<file path="src/rtl/serial_prog_loader_if.sv">
// -----------------------------------------------------------------------------
// serial_prog_loader_if
//   Write port of the instruction SRAM pair as seen by the boot loader.
//
//   Signals:
//     instr_we_n   active-low write strobe, low for one cycle per word
//     instr_addr   word address (ADDR_W bits), valid while instr_we_n is low
//     instr_wdata  16-bit instruction word, valid while instr_we_n is low
//
//   Modports:
//     master  the loader, drives the write port
//     slave   the instruction memory, receives the write port
// -----------------------------------------------------------------------------
interface serial_prog_loader_if #(
    parameter int ADDR_W = 13
);
    logic              instr_we_n;
    logic [ADDR_W-1:0] instr_addr;
    logic [15:0]       instr_wdata;

    modport master (
        output instr_we_n,
        output instr_addr,
        output instr_wdata
    );

    modport slave (
        input instr_we_n,
        input instr_addr,
        input instr_wdata
    );
endinterface

</file>
<file path="src/rtl/serial_prog_loader.sv">
// -----------------------------------------------------------------------------
// serial_prog_loader
//   Boot-time program loader. Receives a framed byte stream on a UART line
//   (8N1, LSB first), assembles 16-bit words and writes them to sequential
//   instruction addresses. The processor is held in reset while loading and
//   released with a one-cycle start pulse when the frame completes.
//
//   Frame: CNT_LO, CNT_HI, N x (word LO, word HI) [, checksum byte]
//
//   Build option:
//     SERIAL_PROG_LOADER_CKSUM_EN  when defined, a checksum byte follows the
//                                  payload; the 8-bit sum of every frame byte
//                                  including the checksum must be 0x00.
//
//   Ports:
//     clk           system clock, rising edge
//     reset         asynchronous active-low reset
//     load_en       level, arms the loader; low aborts to IDLE
//     err_clr       pulse, clears the sticky error and returns to IDLE
//     rx            asynchronous UART line, idles high
//     instr_bus     instruction SRAM write port (master modport)
//     cpu_hold      1 holds the processor in reset
//     start         one-cycle pulse when a load completes
//     busy          1 while a load is in progress
//     err           sticky error: bit0 frame error, bit1 count/checksum error
//     words_loaded  number of words written in the current load
// -----------------------------------------------------------------------------
module serial_prog_loader #(
    parameter int CLKS_PER_BIT = 16,
    parameter int ADDR_W       = 13,
    parameter int MAX_WORDS    = 256
) (
    input  logic                 clk,
    input  logic                 reset,
    input  logic                 load_en,
    input  logic                 err_clr,
    input  logic                 rx,
    serial_prog_loader_if.master instr_bus,
    output logic                 cpu_hold,
    output logic                 start,
    output logic                 busy,
    output logic [1:0]           err,
    output logic [ADDR_W-1:0]    words_loaded
);

    localparam int              CNT_W     = $clog2(CLKS_PER_BIT);
    localparam logic [CNT_W-1:0] BIT_LAST  = CNT_W'(CLKS_PER_BIT - 1);
    localparam logic [CNT_W-1:0] HALF_LAST = CNT_W'(CLKS_PER_BIT / 2 - 1);
    localparam logic [15:0]      MAX_N     = 16'(MAX_WORDS);

    // -------------------------------------------------------------------------
    // UART receiver
    // -------------------------------------------------------------------------
    typedef enum logic [1:0] {RX_IDLE, RX_START, RX_DATA, RX_STOP} rx_state_t;

    rx_state_t        rx_state_reg, rx_state_next;
    logic             rx_meta_reg, rx_sync_reg, rx_prev_reg;
    logic [CNT_W-1:0] tick_reg, tick_next;
    logic [2:0]       bit_reg, bit_next;
    logic [7:0]       shift_reg, shift_next;
    logic             rx_valid;
    logic             frame_err;
    logic [7:0]       rx_byte;

    assign rx_byte = shift_reg;

    always_ff @(posedge clk or negedge reset) begin
        if (!reset) begin
            rx_meta_reg  <= 1'b1;
            rx_sync_reg  <= 1'b1;
            rx_prev_reg  <= 1'b1;
            rx_state_reg <= RX_IDLE;
            tick_reg     <= '0;
            bit_reg      <= '0;
            shift_reg    <= '0;
        end else begin
            rx_meta_reg  <= rx;
            rx_sync_reg  <= rx_meta_reg;
            rx_prev_reg  <= rx_sync_reg;
            rx_state_reg <= rx_state_next;
            tick_reg     <= tick_next;
            bit_reg      <= bit_next;
            shift_reg    <= shift_next;
        end
    end

    always_comb begin
        rx_state_next = rx_state_reg;
        tick_next     = tick_reg + 1'b1;
        bit_next      = bit_reg;
        shift_next    = shift_reg;
        rx_valid      = 1'b0;
        frame_err     = 1'b0;
        case (rx_state_reg)
            RX_IDLE: begin
                tick_next = '0;
                // Only a 1->0 transition starts a byte, so a line stuck low
                // after a bad stop bit does not retrigger the receiver.
                if (rx_prev_reg && !rx_sync_reg) begin
                    rx_state_next = RX_START;
                end
            end
            RX_START: begin
                if (tick_reg == HALF_LAST) begin
                    tick_next     = '0;
                    bit_next      = '0;
                    // Line back high at mid start bit: treat as a glitch.
                    rx_state_next = rx_sync_reg ? RX_IDLE : RX_DATA;
                end
            end
            RX_DATA: begin
                if (tick_reg == BIT_LAST) begin
                    tick_next  = '0;
                    shift_next = {rx_sync_reg, shift_reg[7:1]};
                    bit_next   = bit_reg + 1'b1;
                    if (bit_reg == 3'd7) begin
                        rx_state_next = RX_STOP;
                    end
                end
            end
            RX_STOP: begin
                if (tick_reg == BIT_LAST) begin
                    tick_next     = '0;
                    rx_valid      = rx_sync_reg;
                    frame_err     = !rx_sync_reg;
                    rx_state_next = RX_IDLE;
                end
            end
            default: rx_state_next = RX_IDLE;
        endcase
    end

    // -------------------------------------------------------------------------
    // Frame / load FSM
    // -------------------------------------------------------------------------
    typedef enum logic [2:0] {
        IDLE, CNT_HI, W_LO, W_HI, WRITE, DONE, ERR
`ifdef SERIAL_PROG_LOADER_CKSUM_EN
        , CKSUM
`endif
    } state_t;

    state_t            state_reg, state_next;
    logic [7:0]        cnt_lo_reg, cnt_lo_next;
    logic [15:0]       count_reg, count_next;
    logic [15:0]       word_reg, word_next;
    logic [ADDR_W-1:0] words_loaded_reg, words_loaded_next;
    logic [1:0]        err_reg, err_next;
    logic              start_reg, start_next;
    logic [15:0]       new_count;
    logic [ADDR_W-1:0] wl_inc;
    logic              accepting;
    state_t            end_state;

`ifdef SERIAL_PROG_LOADER_CKSUM_EN
    logic [7:0] cksum_reg, cksum_next;
    logic [7:0] cksum_sum;
    assign cksum_sum = cksum_reg + rx_byte;
    assign end_state = CKSUM;
`else
    assign end_state = DONE;
`endif

    assign new_count = {rx_byte, cnt_lo_reg};
    assign wl_inc    = words_loaded_reg + 1'b1;
    // States in which received bytes belong to the frame being loaded.
    assign accepting = (state_reg != DONE) && (state_reg != ERR);

    always_ff @(posedge clk or negedge reset) begin
        if (!reset) begin
            state_reg        <= IDLE;
            cnt_lo_reg       <= '0;
            count_reg        <= '0;
            word_reg         <= '0;
            words_loaded_reg <= '0;
            err_reg          <= '0;
            start_reg        <= 1'b0;
`ifdef SERIAL_PROG_LOADER_CKSUM_EN
            cksum_reg        <= '0;
`endif
        end else begin
            state_reg        <= state_next;
            cnt_lo_reg       <= cnt_lo_next;
            count_reg        <= count_next;
            word_reg         <= word_next;
            words_loaded_reg <= words_loaded_next;
            err_reg          <= err_next;
            start_reg        <= start_next;
`ifdef SERIAL_PROG_LOADER_CKSUM_EN
            cksum_reg        <= cksum_next;
`endif
        end
    end

    always_comb begin
        state_next        = state_reg;
        cnt_lo_next       = cnt_lo_reg;
        count_next        = count_reg;
        word_next         = word_reg;
        words_loaded_next = words_loaded_reg;
        err_next          = err_reg;
`ifdef SERIAL_PROG_LOADER_CKSUM_EN
        cksum_next        = cksum_reg;
`endif
        if (!load_en && state_reg != ERR) begin
            // Abort (or leave DONE): error flags are left untouched.
            state_next = IDLE;
        end else if (frame_err && accepting) begin
            // A frame error beats a simultaneous err_clr.
            state_next  = ERR;
            err_next[0] = 1'b1;
        end else if (err_clr && state_reg != DONE) begin
            state_next = IDLE;
            err_next   = '0;
        end else begin
            case (state_reg)
                IDLE: if (rx_valid) begin
                    cnt_lo_next = rx_byte;
                    state_next  = CNT_HI;
`ifdef SERIAL_PROG_LOADER_CKSUM_EN
                    cksum_next  = rx_byte;
`endif
                end
                CNT_HI: if (rx_valid) begin
                    count_next = new_count;
`ifdef SERIAL_PROG_LOADER_CKSUM_EN
                    cksum_next = cksum_sum;
`endif
                    if (new_count == 16'd0) begin
                        state_next = end_state;
                    end else if (new_count > MAX_N) begin
                        err_next[1] = 1'b1;
                        state_next  = ERR;
                    end else begin
                        state_next = W_LO;
                    end
                end
                W_LO: if (rx_valid) begin
                    word_next[7:0] = rx_byte;
                    state_next     = W_HI;
`ifdef SERIAL_PROG_LOADER_CKSUM_EN
                    cksum_next     = cksum_sum;
`endif
                end
                W_HI: if (rx_valid) begin
                    word_next[15:8] = rx_byte;
                    state_next      = WRITE;
`ifdef SERIAL_PROG_LOADER_CKSUM_EN
                    cksum_next      = cksum_sum;
`endif
                end
                WRITE: begin
                    words_loaded_next = wl_inc;
                    state_next = (16'(wl_inc) == count_reg) ? end_state : W_LO;
                end
`ifdef SERIAL_PROG_LOADER_CKSUM_EN
                CKSUM: if (rx_valid) begin
                    if (cksum_sum == 8'h00) begin
                        state_next = DONE;
                    end else begin
                        err_next[1] = 1'b1;
                        state_next  = ERR;
                    end
                end
`endif
                default: ;
            endcase
        end
        // The word counter always restarts from zero in IDLE.
        if (state_next == IDLE) begin
            words_loaded_next = '0;
        end
    end

    // Start is high for exactly the first cycle spent in DONE.
    assign start_next = (state_next == DONE) && (state_reg != DONE);

    assign instr_bus.instr_we_n  = (state_reg != WRITE);
    assign instr_bus.instr_addr  = words_loaded_reg;
    assign instr_bus.instr_wdata = word_reg;

    assign cpu_hold     = (state_reg != DONE);
    assign start        = start_reg;
    assign busy         = (state_reg != IDLE) && (state_reg != DONE) && (state_reg != ERR);
    assign err          = err_reg;
    assign words_loaded = words_loaded_reg;

endmodule
</file>
<file path="src/flat_wrapper.sv">
// flat-port wrapper written by rule: the top's interface ports become plain ports
module serial_prog_loader_flat 
#(
    parameter int CLKS_PER_BIT = 16,
    parameter int ADDR_W       = 13,
    parameter int MAX_WORDS    = 256
)
  (clk, reset, load_en, err_clr, rx, cpu_hold, start, busy, err, words_loaded, instr_bus_instr_we_n, instr_bus_instr_addr, instr_bus_instr_wdata);
  serial_prog_loader_if #(.ADDR_W(ADDR_W)) instr_bus_i ();
  input  logic clk;
  input  logic reset;
  input  logic load_en;
  input  logic err_clr;
  input  logic rx;
  output logic cpu_hold;
  output logic start;
  output logic busy;
  output logic [1:0] err;
  output logic [ADDR_W-1:0] words_loaded;
  output wire logic [$bits(instr_bus_i.instr_we_n)-1:0] instr_bus_instr_we_n;
  output wire logic [$bits(instr_bus_i.instr_addr)-1:0] instr_bus_instr_addr;
  output wire logic [$bits(instr_bus_i.instr_wdata)-1:0] instr_bus_instr_wdata;
  assign instr_bus_instr_we_n = instr_bus_i.instr_we_n;
  assign instr_bus_instr_addr = instr_bus_i.instr_addr;
  assign instr_bus_instr_wdata = instr_bus_i.instr_wdata;
  serial_prog_loader #(.CLKS_PER_BIT(CLKS_PER_BIT), .ADDR_W(ADDR_W), .MAX_WORDS(MAX_WORDS)) u_core (.clk(clk), .reset(reset), .load_en(load_en), .err_clr(err_clr), .rx(rx), .instr_bus(instr_bus_i), .cpu_hold(cpu_hold), .start(start), .busy(busy), .err(err), .words_loaded(words_loaded));
endmodule
</file>
<file path="config.mk">
export PLATFORM = ihp-sg13g2
export DESIGN_NAME = serial_prog_loader_flat
export DESIGN_NICKNAME = d
export VERILOG_FILES = /design/src/rtl/serial_prog_loader_if.sv /design/src/rtl/serial_prog_loader.sv /design/src/flat_wrapper.sv
export SDC_FILE = /design/constraint.sdc
export NUM_CORES = 1
export LEC_CHECK = 0
export BUFFER_PORTS_ARGS = -buffer_cell sg13g2_buf_2
export CORE_MARGIN = 17
export CORE_UTILIZATION = 36
export CTS_CLUSTER_DIAMETER = 150
export DETAILED_ROUTE_END_ITERATION = 10
export GPL_ROUTABILITY_DRIVEN = 0
export HOLD_SLACK_MARGIN = 0.02
export PLACE_DENSITY_LB_ADDON = 0.12
export REMOVE_ABC_BUFFERS = 1
export SYNTH_ARGS = -nofsm -noshare
export SYNTH_HDL_FRONTEND = slang
export SYNTH_SLANG_ARGS = --single-unit
</file>
<file path="constraint.sdc">
create_clock -name clk -period 3.41 [get_ports clk]
set_clock_uncertainty 0.1 [all_clocks]
set_input_delay 0.8525 -clock clk [delete_from_list [all_inputs] [get_ports clk]]
set_output_delay 0.8525 -clock clk [all_outputs]
set_load 0.01 [all_outputs]
</file>
Yosys cells after proc, flatten, opt, wreduce, memory -nomap -nowiden
Index checks and enable logic that the tools add are counted.

word-level totals
  flip-flop bits (word level) = 79
  output and inout port bits = 48
  input port bits = 5
  logic and storage cells = 119

cells by class
  equality and inequality tests = 24
  mux-type cells = 40
  order comparisons = 1
  reductions and logical operators = 32
  bitwise logic cells = 3
  add/subtract/negate cells = 3

operator list
  kind                                                             count
  2-to-1 mux 13 bit                                                5
  2-to-1 mux 3 bit                                                 12
  AND reduction 5 bit                                              5
  == test 13 x 16 -> 1 bit                                         1
  greater-than comparator 16 x 9 -> 1 bit (second input constant)  1
  zero test 16 bit                                                 1
  one-hot mux 3 bit (5 select lines)                               1
  adder 13 x 1 -> 13 bit (second input constant)                   1
  2-to-1 mux 2 bit                                                 6
  inequality test 2 x 1 -> 1 bit (second input constant)           6
  one-hot mux 4 bit (3 select lines)                               1
  nonzero test 2 bit                                               6
  2-to-1 mux 1 bit                                                 11
  == test 3 bit (second input constant)                            3
  inequality test 3 bit (second input constant)                    3
  logical AND 1 bit                                                8
  2-to-1 mux 4 bit                                                 2
  one-hot mux 2 bit (4 select lines)                               1
  == test 3 x 2 -> 1 bit (second input constant)                   2
  zero test 3 bit                                                  2
  inequality test 2 bit (second input constant)                    3
  one-hot mux 3 bit (2 select lines)                               1
  AND reduction 6 bit                                              1
  adder 4 x 1 -> 4 bit (second input constant)                     1
  14 further kinds                                                 19

Logic depth before layout (Yosys ltp)
  word-level depth = 11
  depth in mapped cells = 10
  mapped depth without buffers = 8

Worst setup path before layout
OpenSTA, ideal clock, no wires.

  path type = input to register
  start point = input err_clr
  end point = register u_core.count_reg[10]
  library setup time = 122 ps
  arrival time = 1,632 ps
  setup slack = 1,556 ps
  data required time = 3,188 ps
  path buffers = 2
  stages = 6
  cell sequence = nand2_1 and2_1 nand4_1 buf_1 buf_2 mux2_1

between the ends
  cells in the longest elaborated chain, start to end = 3

ends and longest elaborated chain
  element                        line                       text
  start: declaration             flat_wrapper.sv:13         input logic err_clr;
  logical AND 1 bit              serial_prog_loader.sv:212  end else if (err_clr && state_reg != DONE) begin
  NOT 1 bit (no line)            --
  AND reduction 5 bit (no line)  --
  end signal: assignment         serial_prog_loader.sv:184  count_reg <= count_next;
  end: declaration               serial_prog_loader.sv:145  logic [15:0] count_reg, count_next;

Every way passes these cells.
A chain may end at the register's enable or synchronous reset.

Final worst setup path
  start point = register u_core.words_loaded_reg[3], in the netlist u_core.instr_bus.instr_addr[3]
  end point = register u_core.words_loaded_reg[7], in the netlist u_core.instr_bus.instr_addr[7]

between the ends
  cells in the longest elaborated chain, start to end = 10
  elaborated cells between the ends (all ways) = 18
  classes of those cells = add/sub: 1; eq/ne: 4; mux: 10; reduce/logical: 3

ends and longest elaborated chain
  element                                                                       line                       text
  start: declaration                                                            serial_prog_loader.sv:147  logic [ADDR_W-1:0] words_loaded_reg, words_loaded_next;
  start signal: assignment                                                      serial_prog_loader.sv:186  words_loaded_reg <= words_loaded_next;
  adder 13 x 1 -> 13 bit (*)                                                    serial_prog_loader.sv:165  assign wl_inc = words_loaded_reg + 1'b1;
  == test 13 x 16 -> 1 bit (*)                                                  serial_prog_loader.sv:254  state_next = (16'(wl_inc) == count_reg) ? end_state : W_LO;
  2-to-1 mux 3 bit (*)                                                          serial_prog_loader.sv:254
  one-hot mux 3 bit (5 select lines) (*)                                        serial_prog_loader.sv:216  case (state_reg)
  2-to-1 mux 3 bit (*)                                                          serial_prog_loader.sv:212
  2-to-1 mux 3 bit (*)                                                          serial_prog_loader.sv:208  end else if (frame_err && accepting) begin
  2-to-1 mux 3 bit (*)                                                          serial_prog_loader.sv:205  if (!load_en && state_reg != ERR) begin
  named net u_core.state_next[1]                                                serial_prog_loader.sv:143  state_t state_reg, state_next;
  zero test 3 bit (*)                                                           serial_prog_loader.sv:270  if (state_next == IDLE) begin
  inequality test 2 bit (no line) / nonzero test 2 bit (equally long branches)  --
  AND reduction 4 bit (no line)                                                 --

Mark *: on every way through the listed nets, which the timed path passes. The rest lies on a longest branch. The select of a mux whose other input is x is not followed.

==> reports/summary.txt <==
Run status: finished, violations left
Violated checks: fanout limit
HP Class: reg -> reg
Post-CTS setup buffers: 0
Fmax: 440.3 MHz
Routed wire length on Metal4: 216 µm
Die Y: 175.1 µm
Period utilisation layout: 66.61%
Synthesis Warnings: 1
Post-route ant nets: 0
DRT Pass-1 Iters: 4
Mux cell area share after synthesis: 12.40%
Core area: 19140 µm²
CTS tree: built
# rows: 36
Vias per cell: 6.304
Unrepaired setup endpoints after global routing: no
Fin nets: 453
Post-synthesis compound-gate area fraction: 6.376%
Clk pwr share: 41.3%
Cts hold-fix bufs: 0
Sequential cell fraction of total power: 55.2%
Num CTS Buffers: 17
XOR/XNOR Fraction of Synth Area: 6.275%
DRT iter0 DRCs: 132
Worst-margin pin slew: 0.7201 ns
Slowest stage delay, CP: 0.38 ns
Clk root buf: buf_8
Pint: 2.038 mW
Critical Path RT: 3.48 ns
Ys flop type: dfrbpq_1
Dpl ws: 1.097 ns
Post-Route Setup TNS: 0 ns
First-pass GRT wire length: 19290 µm
Synthesized area: 7171 µm²
Largest net degree at the start of global routing: 17
Maxcap violations: 0
Post-synthesis simple-gate area fraction: 17.08%
WL Metal3: 5800 µm
Mean Syn Cell Area: 19.12 µm²
Post-Route WL: 12400 µm
Max-fanout violation count: 1
Fillers: 1125
Global route total overflow: 0
Sw Pwr: 0.3682 mW
Maximum VDD drop: 0.003810 V
Resize count post-CTS: 0
Setup WS post-layout: 1.139 ns
Worst Path Max Fanout: 8
Minimum clock period: 2.271 ns
Cells on Worst Hold Path: 0
CTS H-tree depth: 4
Switching part of the total: 15.30%
Crit path DAT: 2.34 ns
Tapcells: 0
Sequential element share of the synthesized area: 53.97%
Crit start category: flip-flop
CP Capture Type: flip-flop
Reg2reg path depth: 9
Number of cells on the critical path: 9
Combinational share of power: 3.5%
Area Growth Syn to Fin: 16.68%
Fraction of layout cells with a size suffix above 1: 15.88%
Initial antenna violation count: 0
Max clock buf depth: 2
Post-route DRC: 0
Synth cell types: 31
Clock sinks: 79
Number of diodes: 0
Post-DP HPWL: 9379 µm
Die footprint: 30670 µm²
Crit-path most repeated cell: o21ai_1
P_leak: 726.0 nW
Worst-path clk slew: 0.03 ns
Rel. slew slack: 71.28%
Vias in the first global route: 2940
CP max stage cell: nand4_1
Starting Density: 37.47%
CP cell instances: nand4_1, nor4_1, a21oi_1, o21ai_1, and4_1, o21ai_1, nor3_2, buf_1, nor2_1
Clock Latency Late Sink: 0.29 ns
Highest metal used: Metal5
Critical path class: reg -> reg
Mapped Cells: 375
Port bufs: 52
Metal2 WL: 6373 µm
Routed WL per cell: 27.74 µm
Die X: 175.1 µm
Top Ports: 53
CP delay by family, top: simple AND/OR/NAND/NOR gates
Final hold vios: 0
Yosys reg bits: 79
CP bufs+invs: 1
Main combinational cell family by area after synthesis: simple AND/OR/NAND/NOR gates
Via count: 2818
GR Util All Layers: 5.530%
Pwr Density: 287.7 nW/µm²
Slew Limit Fails: 0
Finish-stage setup viols: 0
[area by class of cell]
cell class                      count  area, µm²  area share (%)
Inverter                           11      59.88          0.7157
Multi-Input combinational cell    261       3021           36.11
Sequential cell                    79       3870           46.26
Clock buffer                       17      749.3           8.957
Timing Repair Buffer               78      660.4           7.894
Clock inverter                      1      5.443         0.06506
[cells in the final DEF, fill, tap and decap left out]
master	count
nand4_1	9
nor2b_1	6
a221oi_1	2
buf_8	1
dfrbpq_1	79
nor3_1	7
nand3_1	15
xnor2_1	16
o21ai_1	25
and2_1	4
inv_1	12
nand2b_1	7
nor2_2	1
a21o_1	2
buf_2	52
xor2_1	15
or3_1	1
buf_16	16
or4_1	1
nor2_1	32
or2_1	1
and4_1	6
a22oi_1	2
buf_1	26
nor3_2	1
and3_1	3
nand3b_1	8
mux2_1	49
a21oi_1	17
nor4_1	7
nand2_1	24
[synth_stat cells, drive strengths merged (9+ instances only)]
| cell | count | area share, % |
|---|---|---|
| nand4 | 9 | 1.4 |
| inv | 11 | 0.84 |
| nand3 | 15 | 1.9 |
| xor2 | 15 | 3.0 |
| nand2 | 24 | 2.4 |
| buf | 24 | 3.1 |
| nor2 | 33 | 3.4 |
| mux2 | 49 | 12 |
| xnor2 | 16 | 3.2 |
| o21ai | 25 | 3.2 |
| dfrbpq | 79 | 54 |
| a21oi | 17 | 2.2 |
[power by group through the flow]
| stage | Clock, mW | Combinational [mW] | Sequential [mW] |
|---|---|---|---|
| 2_1_floorplan | 0 | 0.0500 | 1.34 |
| 3_3_place_gp | 0 | 0.0813 | 1.34 |
| 3_5_place_dp | 0 | 0.0848 | 1.34 |
| 4_1_cts | 1.01 | 0.0854 | 1.33 |
| 5_1_grt | 1.04 | 0.0942 | 1.33 |
| 6_report | 0.993 | 0.0838 | 1.33 |
[routing by layer]
layer	track usage [%]	up-vias
Metal1	-	1514
Metal2	13.40	1247
Metal3	9.187	55
Metal4	0	2
Metal5	0	-
[path summary, 6_finish.rpt]
path	startpoint	end	slack (ns)
min reg2reg	u_core.rx_meta_reg	u_core.rx_sync_reg	0.09
max in group asynchronous	reset	u_core.instr_bus.instr_wdata[15]	1.75
max	u_core.instr_bus.instr_addr[3]	u_core.instr_bus.instr_addr[7]	1.14
min in group asynchronous	reset	u_core.err[0]	0.71
min	u_core.rx_meta_reg	u_core.rx_sync_reg	0.09
max reg2reg	u_core.instr_bus.instr_addr[3]	u_core.instr_bus.instr_addr[7]	1.14
[stage by stage]
| stage | total power [mW] | util, % | instances | cell area (µm²) | hold WS (ns) |
|---|---|---|---|---|---|
| 2_1_floorplan | 1.389 | - | 351 | 6951 | 0.08358 |
| 3_3_place_gp | 1.422 | 39.77 | 429 | 7611 | 0.08489 |
| 3_5_place_dp | 1.426 | 39.77 | 429 | 7611 | 0.08649 |
| 4_1_cts | 2.427 | 43.71 | 447 | 8366 | 0.09802 |
| 5_1_grt | 2.471 | 43.71 | 447 | 8366 | 0.1007 |
| 6_report | 2.407 | 43.71 | 447 | 8366 | 0.09437 |
[logic make-up after synthesis]
kind of cell    count (synthesis)
compound gates                 48
simple gates                  133
mux                            49
buf+inv                        35
xor+xnor                       31
flops                          79
Note: power is estimated with default switching activity, not from simulation.
